$ cat config.mk
export PLATFORM = ihp-sg13g2
export DESIGN_NAME = spi_in
export DESIGN_NICKNAME = d
export VERILOG_FILES = /design/src/rtl/spi_in.sv
export SDC_FILE = /design/constraint.sdc
export NUM_CORES = 1
export LEC_CHECK = 0
export ABC_AREA = 1
export CAP_MARGIN = 25
export CORE_UTILIZATION = 45
export CTS_BUF_LIST = sg13g2_buf_8
export CTS_CLUSTER_DIAMETER = 80
export DETAILED_ROUTE_END_ITERATION = 7
export DONT_BUFFER_PORTS = 1
export GPL_ROUTABILITY_DRIVEN = 0
export PLACE_DENSITY_LB_ADDON = 0.1
export RECOVER_POWER = 25
export SLEW_MARGIN = 10
export SYNTH_ARGS = -nofsm -noshare
export SYNTH_HDL_FRONTEND = slang
export SYNTH_SLANG_ARGS = --single-unit
$ cat constraint.sdc
create_clock -name clk_sys -period 1.3 [get_ports clk_sys]
set_input_delay 0.065 -clock clk_sys [delete_from_list [all_inputs] [get_ports clk_sys]]
set_output_delay 0.065 -clock clk_sys [all_outputs]
set_load 0.01 [all_outputs]
$ cat src/rtl/spi_in.sv
// SPI mode-0 receiver: synchronises the host SPI pins into clk_sys, assembles
// bytes MSB first and writes them into the LED frame buffer, pulsing send per frame.
module spi_in #(
   parameter int addr_width = 9,
   parameter int data_width = 8,
   parameter int n_LEDS     = 320
) (
   input  logic                  clk_sys,
   input  logic                  rst,
   input  logic                  n_cs,
   input  logic                  clk_spi,
   input  logic                  sdi,
   output logic [addr_width-1:0] waddr,
   output logic [data_width-1:0] wdata,
   output logic                  we,
   output logic                  send,
   output logic                  frame_err
);

   localparam int BitW  = $clog2(data_width) + 1;
   localparam int ByteW = (n_LEDS > 1) ? $clog2(n_LEDS) : 1;
   localparam logic [BitW-1:0]  LastBit  = BitW'(data_width - 1);
   localparam logic [ByteW-1:0] LastByte = ByteW'(n_LEDS - 1);

   typedef enum logic [1:0] {IDLE, SHIFT, WRITE, DONE} state_t;

   state_t                state_q;
   logic [1:0]            csSync_q;
   logic [1:0]            clkSync_q;
   logic [1:0]            sdiSync_q;
   logic                  clkPrev_q;
   logic [data_width-2:0] shift_q;
   logic [BitW-1:0]       bitCnt_q;
   logic [ByteW-1:0]      byteCnt_q;
   logic [addr_width-1:0] wrPtr_q;
   logic [addr_width-1:0] waddr_q;
   logic [data_width-1:0] wdata_q;
   logic                  we_q;
   logic                  send_q;
   logic                  frameErr_q;

   logic csHigh;
   logic spiRise;
   logic sdiBit;

   // Chip select resets to its inactive (high) level so reset never opens a transaction.
   always_ff @(posedge clk_sys or posedge rst) begin
      if (rst) begin
         csSync_q  <= 2'b11;
         clkSync_q <= 2'b00;
         sdiSync_q <= 2'b00;
         clkPrev_q <= 1'b0;
      end else begin
         csSync_q  <= {csSync_q[0], n_cs};
         clkSync_q <= {clkSync_q[0], clk_spi};
         sdiSync_q <= {sdiSync_q[0], sdi};
         clkPrev_q <= clkSync_q[1];
      end
   end

   assign csHigh  = csSync_q[1];
   assign spiRise = clkSync_q[1] & ~clkPrev_q;
   assign sdiBit  = sdiSync_q[1];

   // Outputs are registered on entry to WRITE/DONE so they line up with those states.
   always_ff @(posedge clk_sys or posedge rst) begin
      if (rst) begin
         state_q    <= IDLE;
         shift_q    <= '0;
         bitCnt_q   <= '0;
         byteCnt_q  <= '0;
         wrPtr_q    <= '0;
         waddr_q    <= '0;
         wdata_q    <= '0;
         we_q       <= 1'b0;
         send_q     <= 1'b0;
         frameErr_q <= 1'b0;
      end else begin
         we_q       <= 1'b0;
         send_q     <= 1'b0;
         frameErr_q <= 1'b0;
         case (state_q)
            IDLE: begin
               bitCnt_q  <= '0;
               byteCnt_q <= '0;
               if (!csHigh) state_q <= SHIFT;
            end
            SHIFT: begin
               if (csHigh) begin
                  frameErr_q <= (bitCnt_q != '0) || (byteCnt_q != '0);
                  bitCnt_q   <= '0;
                  byteCnt_q  <= '0;
                  state_q    <= IDLE;
               end else if (spiRise) begin
                  shift_q  <= {shift_q[data_width-3:0], sdiBit};
                  bitCnt_q <= bitCnt_q + 1'b1;
                  if (bitCnt_q == LastBit) begin
                     we_q    <= 1'b1;
                     wdata_q <= {shift_q, sdiBit};
                     waddr_q <= wrPtr_q;
                     state_q <= WRITE;
                  end
               end
            end
            // A chip-select release here is handled once back in SHIFT, so the write always lands.
            WRITE: begin
               wrPtr_q  <= wrPtr_q + 1'b1;
               bitCnt_q <= '0;
               if (byteCnt_q == LastByte) begin
                  byteCnt_q <= '0;
                  send_q    <= 1'b1;
                  waddr_q   <= wrPtr_q;
                  state_q   <= DONE;
               end else begin
                  byteCnt_q <= byteCnt_q + 1'b1;
                  state_q   <= SHIFT;
               end
            end
            DONE: begin
               state_q <= csHigh ? IDLE : SHIFT;
            end
            default: state_q <= IDLE;
         endcase
      end
   end

   assign waddr     = waddr_q;
   assign wdata     = wdata_q;
   assign we        = we_q;
   assign send      = send_q;
   assign frame_err = frameErr_q;

endmodule

# Yosys cells after proc, flatten, opt, wreduce, memory -nomap -nowiden
# Index checks and enable logic that the tools add are counted.
[totals]
regBits = 58
input_bits = 5
wordCells = 73
[op_classes]
add_sub_neg = 3
n_eq_ne = 13
n_mux = 26
n_bitwise = 3
reduce_logical = 14
[ops]
columns = ["cell", "count"]
rows = [
  ["2-to-1 mux 9 bit", 6],
  ["case mux 9 bit (3 select lines)", 1],
  ["adder 9 x 1 -> 9 bit (second input constant)", 2],
  ["case mux 9 bit (2 select lines)", 1],
  ["!= test 2 bit (second input constant)", 6],
  ["2-to-1 mux 2 bit", 5],
  ["equality test 9 bit (second input constant)", 1],
  ["2-to-1 mux 1 bit", 9],
  ["nonzero test 9 bit", 1],
  ["2-to-1 mux 4 bit", 2],
  ["case mux 2 bit (4 select lines)", 1],
  ["case mux 4 bit (2 select lines)", 1],
  ["!= test 3 bit (second input constant)", 2],
  ["AND reduction 3 bit", 2],
  ["AND reduction 5 bit", 1],
  ["adder 4 x 1 -> 4 bit (second input constant)", 1],
  ["equality test 2 bit (second input constant)", 2],
  ["equality test 4 x 3 -> 1 bit (second input constant)", 1],
  ["AND reduction 2 bit", 2],
  ["AND reduction 4 bit", 1],
  ["nonzero test 2 bit", 2],
  ["nonzero test 4 bit", 1],
  ["nonzero test 3 bit", 1],
  ["equality test 2 x 1 -> 1 bit (second input constant)", 1],
  ["5 further kinds", 6],
]

# Depth between registers and ports, before layout
# Gate-level depths: netlist (run 1).
[depth]
word_depth = 5
ltp_mapped = 9

# Worst setup path after synthesis (run 1)
# Ideal clock, no wire load.
[synth_path]
path_kind = "flip-flop to flip-flop"
start = "register state_q[0]"
end = "register waddr_q[6], in the netlist waddr[6]"
setup_ps = 123
arrival_ps = 898
required_time_ps = 1177
slack_ps = 279
stages_incl_launch_ff = 10
synth_period_minus_slack_ps = 1021
path_cell_list = "dfrbpq_1 > inv_2 > nor3_2 > inv_1 > nor2_2 > nand2b_2 > buf_4 > nand2_2 > buf_8 > a21oi_1"
[synth_between]
elab_chain_cells = 3
[synth_rtl]
columns = ["item", "line_no", "text"]
rows = [
  ["start, declared", "27", "state_t state_q;"],
  ["start signal, assigned", "120", "state_q <= csHigh ? IDLE : SHIFT;"],
  ["equality test 2 bit / equality test 2 x 1 -> 1 bit (equally long branches)", "82", "case (state_q)"],
  ["!= test 2 bit (no line) / nonzero test 2 bit (equally long branches)", "-", ""],
  ["AND reduction 5 bit (no line)", "-", ""],
  ["end signal, assigned", "100", "waddr_q <= wrPtr_q;"],
  ["end signal, assigned", "112", "waddr_q <= wrPtr_q;"],
  ["end, declared", "36", "logic [addr_width-1:0] waddr_q;"],
]
# Several ways; a longest one is shown, not always the timed one.
# A chain may end at the register's enable or synchronous reset.

# Worst setup path in the final report (run 1)
[layout_path]
start = "register byteCnt_q[0]"
end = "register waddr_q[7], in the netlist waddr[7]"
[layout_between]
elab_chain_cells = 3
[layout_rtl]
columns = ["item", "line_no", "text"]
rows = [
  ["start, declared", "34", "logic [ByteW-1:0] byteCnt_q;"],
  ["start signal, assigned", "115", "byteCnt_q <= byteCnt_q + 1'b1;"],
  ["equality test 9 bit", "109", "if (byteCnt_q == LastByte) begin"],
  ["!= test 2 bit (no line)", "-", ""],
  ["AND reduction 5 bit (no line)", "-", ""],
]
# No other way between the ends.

==> results.sh, run 1 <==
export IMPL_yosysMostFrequentCell="dfrbpq_1"
export IMPL_critPathRequiredTime_ns=1.39
export IMPL_fp_dieW_um=133
export IMPL_drv_fanout=1
export IMPL_powerDensity_nw_per_um2=884
export IMPL_yosys_top_cells_count="dfrbpq_1 (58), nand2_1 (40), inv_1 (33), o21ai_1 (22), nor2_1 (20)"
export IMPL_worstSkewPairLatency_ns=0.22
export IMPL_r2r_end="waddr[7]"
export IMPL_grt_pass1_vias=1695
export IMPL_cp_num_buf_inv=1
export IMPL_cap_violations=0
export IMPL_final_util_pct=53.5
export IMPL_max_freq_mhz=896
export IMPL_end_kind="flop"
export IMPL_clock_skew_ns=0.00775
export IMPL_wl_per_cell_um=20.6
export IMPL_clock_path_buffers=2
export IMPL_r2r_start="byteCnt_q[0]"
export IMPL_critPathKind="reg2reg"
export IMPL_crit_path_max_incr_delay_ns=0.23
export IMPL_dp_cells=258
export IMPL_grt_pass1_wl_mm=9.88
export IMPL_slew_viol_final=0
export IMPL_ir_drop_v=0.00648
export IMPL_io_buffers=0
export IMPL_critical_path_top_delay_family="simple AND/OR/NAND/NOR gates"
export IMPL_min_path_type="in2async"
export IMPL_cts_buffers=17
export IMPL_design_core_area_sq_um=9250
export IMPL_rsz0062_at_grt="false"
export IMPL_instances_no_fill=285
export IMPL_drtAntennaViolNets=0
export IMPL_final_area_sq_um=4950
export IMPL_max_slew_margin_rel_pct=90.5
export IMPL_synth_top_area_share_pct=65.4
export IMPL_grt_max_degree=17
export IMPL_drt_iter0_drc=53
export IMPL_synth_area_top_cells="dfrbpq_1 (65%), nand2_1 (6.7%), o21ai_1 (4.6%)"
export IMPL_fillers=513
export IMPL_remaining_drc_errors=0
export IMPL_synth_seq_cells=58
export IMPL_detail_route_first_pass_iterations=4
export IMPL_setup_viol=0
export IMPL_die_area_sq_um=17800
export IMPL_cts_tree="done"
export IMPL_avgSynthCellArea_sq_um=18.1
export IMPL_finalSetupTns_ns=0
export IMPL_dp_hpwl_mm=4.35
export IMPL_rrSetupSlack_ns=0.18
export IMPL_h_tree_depth=4
export IMPL_area_growth_syn_to_layout_pct=14.0
export IMPL_synth_top_area_cell="dfrbpq_1"
export IMPL_p_leak_uw=0.294
export IMPL_min_period_ns=1.12
export IMPL_ys_types=25
export IMPL_cts_root_buf="buf_8"
export IMPL_postPlaceCellArea_sq_um=4460
export IMPL_yosys_most_used_dff="dfrbpq_1"
export IMPL_routed_wl_mm=5.86
export IMPL_num_rows=25
export IMPL_taps=0
export IMPL_initial_utilization_pct=47.0
export IMPL_violations="max-fanout violations"
export IMPL_clk_pin_slew_ns=0.03
export IMPL_via_count=1607
export IMPL_die_h_um=133
export IMPL_track_usage_pct=5.13
export IMPL_critPathArrivalTime_ns=1.21
export IMPL_post_route_period_util_pct=85.9
export IMPL_final_nets=286
export IMPL_whs_ns=0.0591
export IMPL_crit_path_start_kind="flop"
export IMPL_antenna_found_initial=0
export IMPL_synth_seq_area_share_pct=65.4
export IMPL_overflow=0
export IMPL_cts_sinks=58
export IMPL_r2r_cells=7
export IMPL_worstMarginPinSlew_ns=0.239
export IMPL_worstPathCellList="nand2_1, nor3_2, nand3_1, nand2_2, buf_1, nor2_1, a21oi_1"
export IMPL_synth_nets=245
export IMPL_synthCells=240
export IMPL_n_antenna_cell=0
export IMPL_boundaryPins=25
export IMPL_drive_above_1_share_pct=10.2
export IMPL_syn_area_sq_um=4350
export IMPL_status="finished, violations left"
export IMPL_critPathMaxFanout=8
export IMPL_worst_path_max_delay_cell="dfrbpq_1"
export IMPL_yosys_warnings=1
export IMPL_vias_per_cell=5.64
export IMPL_hold_viol=0
==> layout by cell type (no fill, tap or decap) <==
| cell type | n |
|---|---|
| nor3_1 | 10 |
| mux2_1 | 1 |
| xnor2_1 | 5 |
| dlygate4sd3_1 | 3 |
| dfrbpq_1 | 58 |
| nand4_1 | 1 |
| a21oi_1 | 18 |
| and3_1 | 2 |
| nor2b_1 | 4 |
| nand2b_2 | 1 |
| nor2_1 | 20 |
| inv_2 | 2 |
| nor3_2 | 2 |
| o21ai_1 | 22 |
| nand2b_1 | 4 |
| and2_1 | 3 |
| inv_1 | 39 |
| buf_2 | 3 |
| nand3_1 | 5 |
| nor2_2 | 2 |
| nand2_1 | 40 |
| buf_1 | 20 |
| buf_8 | 17 |
| nand2_2 | 2 |
| nor4_1 | 1 |
==> worst max-delay path by stage <==
stage,cells past startpoint,to,startpoint,slack [ns]
final,7,waddr[7],byteCnt_q[0],0.18
after global placement,7,waddr[7],byteCnt_q[0],0.11
after floorplan,1,bitCnt_q[0],rst,0.01
after global routing,7,waddr[8],byteCnt_q[2],0.06
after detailed placement,7,waddr[7],byteCnt_q[0],0.09
after CTS,7,waddr[7],byteCnt_q[0],0.08
==> what timing repair did <==
action,CTS,global route
endpoints found under the setup margin,0,4
gates resized for setup,0,1
hold endpoints to repair,3,0
hold buffers,3,0
setup buffers,0,1
==> kinds of logic (layout without fill, tap and decap cells) <==
| family | count (synthesis) | count (layout) | share of synthesized area, % |
|---|---|---|---|
| buffers and inverters | 39 | 84 | 5.72 |
| multiplexers | 1 | 1 | 0.418 |
| XOR/XNOR | 5 | 5 | 1.67 |
| AO/OA/AOI/OAI | 40 | 40 | 8.35 |
| AND/OR/NAND/NOR | 97 | 97 | 18.5 |
| flip-flops | 58 | 58 | 65.4 |
==> layer usage <==
| layer | share of wire (%) | vias up | GRT usage [%] | wire [um] |
|---|---|---|---|---|
| Metal5 | 0 | - | 0 | 0 |
| Metal3 | 47 | 9 | 8.68 | 2770 |
| Metal4 | 0.63 | 0 | 0 | 37 |
| Metal2 | 52 | 700 | 12.2 | 3050 |
| Metal1 | - | 898 | - | - |
==> stage by stage <==
stage	worst slack (ns)	power (uW)
finish	0.184	4380
global route	0.0591	4550
CTS	0.0775	4420
detailed placement	0.0853	2940
global placement	0.114	2940
floorplan	0.0101	2860
==> sequential cells by signal, indices dropped and copies added, names as in the netlist <==
signal     cells
shift_q        7
clkSync_q      2
state_q        2
wdata          8
waddr          9
csSync_q       2
clkPrev_q      1
send           1
byteCnt_q      9
wrPtr_q        9
bitCnt_q       4
we             1
frame_err      1
sdiSync_q      2
==> power breakdown <==
part / internal, uW / switching (uW) / total (uW)
clock: 961 / 497 / 1460
sequential: 2610 / 45.1 / 2650
combinational: 92.0 / 175 / 267
==> worst reg2reg max path, stage by stage (launching register included) <==
cell	delay (ns)
dfrbpq_1	0.23
nand2_1	0.10
nor3_2	0.14
nand3_1	0.15
nand2_2	0.09
buf_1	0.17
nor2_1	0.06
a21oi_1	0.06
==> layout make-up <==
cell class	count	area [sq um]	area share (%)
Multi-Input combinational cell	143	1260	25.5
Inverter	35	194	3.92
Timing Repair Buffer	26	221	4.47
Sequential cell	58	2840	57.4
Clock inverter	6	32.7	0.659
Clock buffer	17	401	8.10
Power figures use the tool's default switching activity.
==> run 2: changes to the inputs <==
--- a/config.mk
+++ b/config.mk
@@ -15,6 +15,7 @@
 export GPL_ROUTABILITY_DRIVEN = 0
 export PLACE_DENSITY_LB_ADDON = 0.1
 export RECOVER_POWER = 25
+export SKIP_LAST_GASP = 1
 export SLEW_MARGIN = 10
 export SYNTH_ARGS = -nofsm -noshare
 export SYNTH_HDL_FRONTEND = slang
==> constraint.sdc (replaced) <==
create_clock -name clk_sys -period 1.3 [get_ports clk_sys]
set_input_delay 0.26 -clock clk_sys [delete_from_list [all_inputs] [get_ports clk_sys]]
set_output_delay 0.26 -clock clk_sys [all_outputs]
set_load 0.01 [all_outputs]
==> results.sh, run 2 (synthesized netlist as in run 1, its figures left out) <==
export IMPL_min_path_type="in2reg"
export IMPL_hold_path_depth=0
export IMPL_max_slew_margin_rel_pct=89.1
export IMPL_track_usage_pct=5.24
export IMPL_fillers=514
export IMPL_design_core_area_sq_um=9250
export IMPL_multi_input_area_sq_um=1260
export IMPL_num_rows=25
export IMPL_p_leak_uw=0.297
export IMPL_vias_per_cell=5.83
export IMPL_fin_ws_ns=0.145
export IMPL_worst_path_max_delay_cell="dfrbpq_1"
export IMPL_drv_fanout=1
export IMPL_powerDensity_nw_per_um2=894
export IMPL_report_power_total_uw=4380
export IMPL_end_kind="flop"
export IMPL_seq_area_sq_um=2840
export IMPL_taps=0
export IMPL_drive_above_1_share_pct=9.93
export IMPL_gr_usage_metal4_pct=0
export IMPL_top_usage_layer="Metal2"
export IMPL_area_growth_syn_to_layout_pct=12.8
export IMPL_io_buffers=0
export IMPL_postPlaceCellArea_sq_um=4470
export IMPL_n_antenna_cell=0
export IMPL_r2r_start="byteCnt_q[0]"
export IMPL_cts_buffers=17
export IMPL_violations="max-fanout violations"
export IMPL_overflow=0
export IMPL_metal3_usage_pct=8.88
export IMPL_cts_sinks=58
export IMPL_critical_path_top_delay_family="simple AND/OR/NAND/NOR gates"
export IMPL_wl_per_cell_um=21.3
export IMPL_initial_utilization_pct=47.0
export IMPL_startpoint="byteCnt_q[0]"
export IMPL_r2r_cells=7
export IMPL_grt_max_degree=17
export IMPL_hold_viol=0
export IMPL_worstPathCellList="nand2_1, nor3_1, nand3_1, nand2_2, buf_1, nor2_1, a21oi_1"
export IMPL_whs_ns=0.0620
export IMPL_die_h_um=133
export IMPL_cts_root_buf="buf_8"
export IMPL_critPathKind="reg2reg"
export IMPL_cts_tree="done"
export IMPL_max_freq_mhz=866
export IMPL_slew_viol_final=0
export IMPL_die_area_sq_um=17800
export IMPL_h_tree_depth=4
export IMPL_setup_viol=0
export IMPL_use_metal2_pct=12.5
export IMPL_r2r_end="waddr[7]"
export IMPL_holdBufCountCts=0
export IMPL_mostFrequentLayoutCells="dfrbpq_1 (58), nand2_1 (40), inv_1 (39)"
export IMPL_post_route_period_util_pct=88.8
export IMPL_hold_start="sdi"
export IMPL_worstMarginPinSlew_ns=0.274
export IMPL_crit_path_start_kind="flop"
export IMPL_final_nets=283
export IMPL_finalSetupTns_ns=0
export IMPL_cp_num_buf_inv=1
export IMPL_drt_iter0_drc=69
export IMPL_min_period_ns=1.15
export IMPL_rrSetupSlack_ns=0.15
export IMPL_via_count=1644
export IMPL_cap_violations=0
export IMPL_fp_dieW_um=133
export IMPL_final_common_cell="dfrbpq_1"
export IMPL_clock_path_buffers=2
export IMPL_dp_hpwl_mm=4.42
export IMPL_grt_pass1_wl_mm=9.96
export IMPL_worstSkewPairLatency_ns=0.23
export IMPL_antenna_found_initial=0
export IMPL_min_to="sdiSync_q[0]"
export IMPL_clk_pin_slew_ns=0.03
export IMPL_remaining_drc_errors=0
export IMPL_boundaryPins=25
export IMPL_detail_route_first_pass_iterations=4
export IMPL_rsz0062_at_grt="false"
export IMPL_ir_drop_v=0.00850
export IMPL_clock_skew_ns=0.0101
export IMPL_routed_wl_mm=6.02
export IMPL_critPathRequiredTime_ns=1.39
export IMPL_crit_path_max_incr_delay_ns=0.22
export IMPL_status="finished, violations left"
export IMPL_grt_pass1_vias=1747
export IMPL_final_area_sq_um=4900
export IMPL_critPathMaxFanout=8
export IMPL_critPathArrivalTime_ns=1.25
export IMPL_post_place_ws_ns=0.132
export IMPL_drtAntennaViolNets=0
==> run 2: cell types whose count changed in the layout (fill, tap and decap cells not counted), sizes merged <==
cell         delta
dlygate4sd3     -3
==> run 2: how the worst max path moves through the flow <==
stage,endpoint,depth (start not counted)
global route,waddr[7],7
global placement,shift_q[0],8
floorplan,waddr[6],9
CTS,shift_q[0],8
detailed placement,shift_q[0],8
finish,waddr[7],7
==> run 2: metal layers <==
metal,part of all wire (%),routed length (um),vias up
Metal3,48,2900,19
Metal1,-,-,896
Metal2,50,3040,729
Metal4,1.3,80,0
Metal5,0,0,-
==> run 2: timing repair <==
item | CTS | global route
endpoints found under the setup margin | 0 | 2
gates resized for setup | 0 | 1
setup buffers | 0 | 1
==> run 2: final cells by class <==
| type | count | share of cell area, % |
|---|---|---|
| Clock buffer | 17 | 8.18 |
| Multi-Input combinational cell | 143 | 25.6 |
| Sequential cell | 58 | 58.0 |
| Timing Repair Buffer | 23 | 3.63 |
| Inverter | 35 | 3.96 |
| Clock inverter | 6 | 0.666 |
==> run 2: power breakdown <==
part	internal, uW	switching, uW
clock network	961	510
registers	2610	45.8
logic	85.8	174
==> run 2: worst reg2reg max path: cells and delay by family (launching register included) <==
kind	cells	stage delay [ns]
AO/OA/AOI/OAI	1	0.08
buffers and inverters	1	0.16
AND/OR/NAND/NOR	5	0.56
flip-flops	1	0.22
==> run 2: metrics by stage <==
step / cells / util, %
floorplan: 240 / -
global placement: 258 / 48.3
detailed placement: 258 / 48.3
CTS: 281 / 52.9
global route: 282 / 53.0
finish: 282 / 53.0
==> run 3: changes to the inputs <==
--- a/config.mk
+++ b/config.mk
@@ -5,9 +5,10 @@
 export SDC_FILE = /design/constraint.sdc
 export NUM_CORES = 1
 export LEC_CHECK = 0
-export ABC_AREA = 1
 export CAP_MARGIN = 25
-export CORE_UTILIZATION = 45
+export CELL_PAD_IN_SITES_DETAIL_PLACEMENT = 2
+export CELL_PAD_IN_SITES_GLOBAL_PLACEMENT = 2
+export CORE_UTILIZATION = 41
 export CTS_BUF_LIST = sg13g2_buf_8
 export CTS_CLUSTER_DIAMETER = 80
 export DETAILED_ROUTE_END_ITERATION = 7
==> results.sh, run 3 <==
export IMPL_status="finished, violations left"
export IMPL_violations="max-fanout violations"
export IMPL_n_antenna_cell=0
export IMPL_cp_num_buf_inv=2
export IMPL_r2r_end="waddr[8]"
export IMPL_die_h_um=139
export IMPL_final_nets=237
export IMPL_rrSetupSlack_ns=0.12
export IMPL_crit_path_max_incr_delay_ns=0.27
export IMPL_critPathRequiredTime_ns=1.40
export IMPL_track_usage_pct=5.84
export IMPL_min_path_type="in2reg"
export IMPL_yosys_warnings=1
export IMPL_wl_metal4_um=60
export IMPL_clk_pin_slew_ns=0.03
export IMPL_crit_path_start_kind="flop"
export IMPL_cts_root_buf="buf_8"
export IMPL_die_area_sq_um=19300
export IMPL_via_count=1582
export IMPL_synth_nets=203
export IMPL_cts_buffers=17
export IMPL_worstSkewPairLatency_ns=0.22
export IMPL_boundaryPins=25
export IMPL_r2r_start="state_q[0]"
export IMPL_io_buffers=0
export IMPL_worst_path_max_delay_cell="dfrbpq_1"
export IMPL_max_freq_mhz=850
export IMPL_ys_types=28
export IMPL_drtAntennaViolNets=0
export IMPL_fp_dieW_um=139
export IMPL_detail_route_first_pass_iterations=3
export IMPL_synth_seq_cells=58
export IMPL_critPathArrivalTime_ns=1.28
export IMPL_dr_wl_metal3_mm=3.09
export IMPL_grt_pass1_wl_mm=12.3
export IMPL_cap_violations=0
export IMPL_worstMarginPinSlew_ns=0.225
export IMPL_synth_area_top_cells="dfrbpq_1 (64%), mux2_1 (7.8%), mux2_2 (3.1%)"
export IMPL_post_place_ws_ns=0.0644
export IMPL_wl_metal2_mm=4.39
export IMPL_synth_top_area_cell="dfrbpq_1"
export IMPL_cts_setup_buffers=0
export IMPL_fillers=649
export IMPL_design_core_area_sq_um=10600
export IMPL_synth_seq_area_share_pct=64.0
export IMPL_cts_sinks=58
export IMPL_clock_path_buffers=2
export IMPL_antenna_found_initial=0
export IMPL_mostFrequentLayoutCells="dfrbpq_1 (58), mux2_1 (19), buf_1 (18)"
export IMPL_hold_viol=0
export IMPL_avgSynthCellArea_sq_um=22.4
export IMPL_max_slew_margin_rel_pct=91.0
export IMPL_min_to="clkSync_q[0]"
export IMPL_slew_viol_final=0
export IMPL_fin_ws_ns=0.123
export IMPL_dp_hpwl_mm=5.43
export IMPL_final_util_pct=46.8
export IMPL_drt_iter0_drc=65
export IMPL_cts_tree="done"
export IMPL_remaining_drc_errors=0
export IMPL_vias_per_cell=6.70
export IMPL_end_kind="flop"
export IMPL_hold_start="clk_spi"
export IMPL_drv_fanout=1
export IMPL_final_common_cell="dfrbpq_1"
export IMPL_synthCells=198
export IMPL_critical_path_top_delay_family="buffers and inverters"
export IMPL_initial_utilization_pct=42.0
export IMPL_taps=0
export IMPL_area_growth_syn_to_layout_pct=11.6
export IMPL_worstPathCellList="buf_1, nor2b_1, and3_1, a22oi_1, buf_4, mux2_1"
export IMPL_post_route_period_util_pct=90.5
export IMPL_overflow=0
export IMPL_r2r_cells=6
export IMPL_routed_wl_mm=7.54
export IMPL_powerDensity_nw_per_um2=828
export IMPL_ir_drop_v=0.00759
export IMPL_yosys_most_used_dff="dfrbpq_1"
export IMPL_setup_viol=0
export IMPL_h_tree_depth=4
export IMPL_critPathKind="reg2reg"
export IMPL_report_power_total_uw=4100
export IMPL_grt_max_degree=17
export IMPL_yosysMostFrequentCell="dfrbpq_1"
export IMPL_grt_pass1_vias=1764
export IMPL_yosys_top_cells_count="dfrbpq_1 (58), mux2_1 (19), o21ai_1 (15), nand2_1 (12), nand3_1 (10)"
export IMPL_num_rows=27
export IMPL_finalSetupTns_ns=0
export IMPL_syn_area_sq_um=4440
export IMPL_drive_above_1_share_pct=13.1
export IMPL_synth_top_area_share_pct=64.0
export IMPL_critPathMaxFanout=8
export IMPL_hold_path_depth=0
export IMPL_rsz0062_at_grt="false"
export IMPL_p_leak_uw=0.376
export IMPL_wl_per_cell_um=31.9
export IMPL_min_period_ns=1.18
export IMPL_clock_skew_ns=0.00333
run 3: cell count changes after synthesis, sizes merged, moves of 3 or more:
cell and change:
xnor2 +3, nor3 -7, o21ai -7, and2 +5, a21oi -10, nor2 -15, nand3 +5, buf +3
a22oi +5, inv -26, mux2 +25, nand2 -30
run 3: worst register-to-register path, stage by stage (launching register included):
cell,delay (ns)
dfrbpq_1,0.27
buf_1,0.13
nor2b_1,0.05
and3_1,0.11
a22oi_1,0.15
buf_4,0.18
mux2_1,0.17
run 3: cell families (layout without fill, tap and decap cells):
family	after synthesis	in the layout	share of synthesized area (%)
mux	26	26	10.9
xor+xnor	10	10	3.27
compound gates	30	30	6.49
buf+inv	16	54	3.35
simple gates	58	58	12.0
flops	58	58	64.0
run 3: where the power goes:
part	switching [uW]	internal, uW
logic	45.0	48.2
registers	30.8	2490
clock network	523	962
total	598	3500
run 3: cell type report:
type,count,area [sq um],share of cell area [%]
flip-flops and latches,58,2840,57.4
clock buffers,17,401,8.10
clock inverters,6,32.7,0.659
repair buffers,22,172,3.48
inverters,9,49.0,0.989
multi-input cells,124,1460,29.4
run 3: per-stage QoR:
stage | hold slack, ns | instance area, sq um | std cells
after global routing | 0.0422 | 4950 | 236
after detailed placement | 0.185 | 4520 | 213
after global placement | 0.185 | 4520 | 213
after floorplan | 0.184 | 4440 | 198
after CTS | 0.0518 | 4950 | 236
final | 0.0664 | 4950 | 236
run 3: how the worst max path moves through the flow:
stage                     cells past startpoint  startpoint          to
after floorplan                               5  state_q[1]    waddr[0]
after global placement                        6  state_q[0]    waddr[8]
after detailed placement                      6  state_q[0]    waddr[7]
after CTS                                     5  state_q[0]  wrPtr_q[8]
after global routing                          6  state_q[0]    waddr[8]
final                                         6  state_q[0]    waddr[8]
run 3: what timing repair did:
| item | 4_1_cts | 5_1_grt |
|---|---|---|
| hold buffers | 0 | 0 |
| setup endpoints to repair | 0 | 2 |
| gates resized for setup | 0 | 2 |
run 3: routing by layer:
| layer | share of wire [%] | GRT usage (%) | vias to the layer above |
|---|---|---|---|
| Metal2 | 58 | 15.8 | 765 |
| Metal1 | - | - | 807 |
| Metal5 | 0 | 0 | - |
| Metal4 | 0.80 | 0 | 0 |
| Metal3 | 41 | 8.46 | 10 |
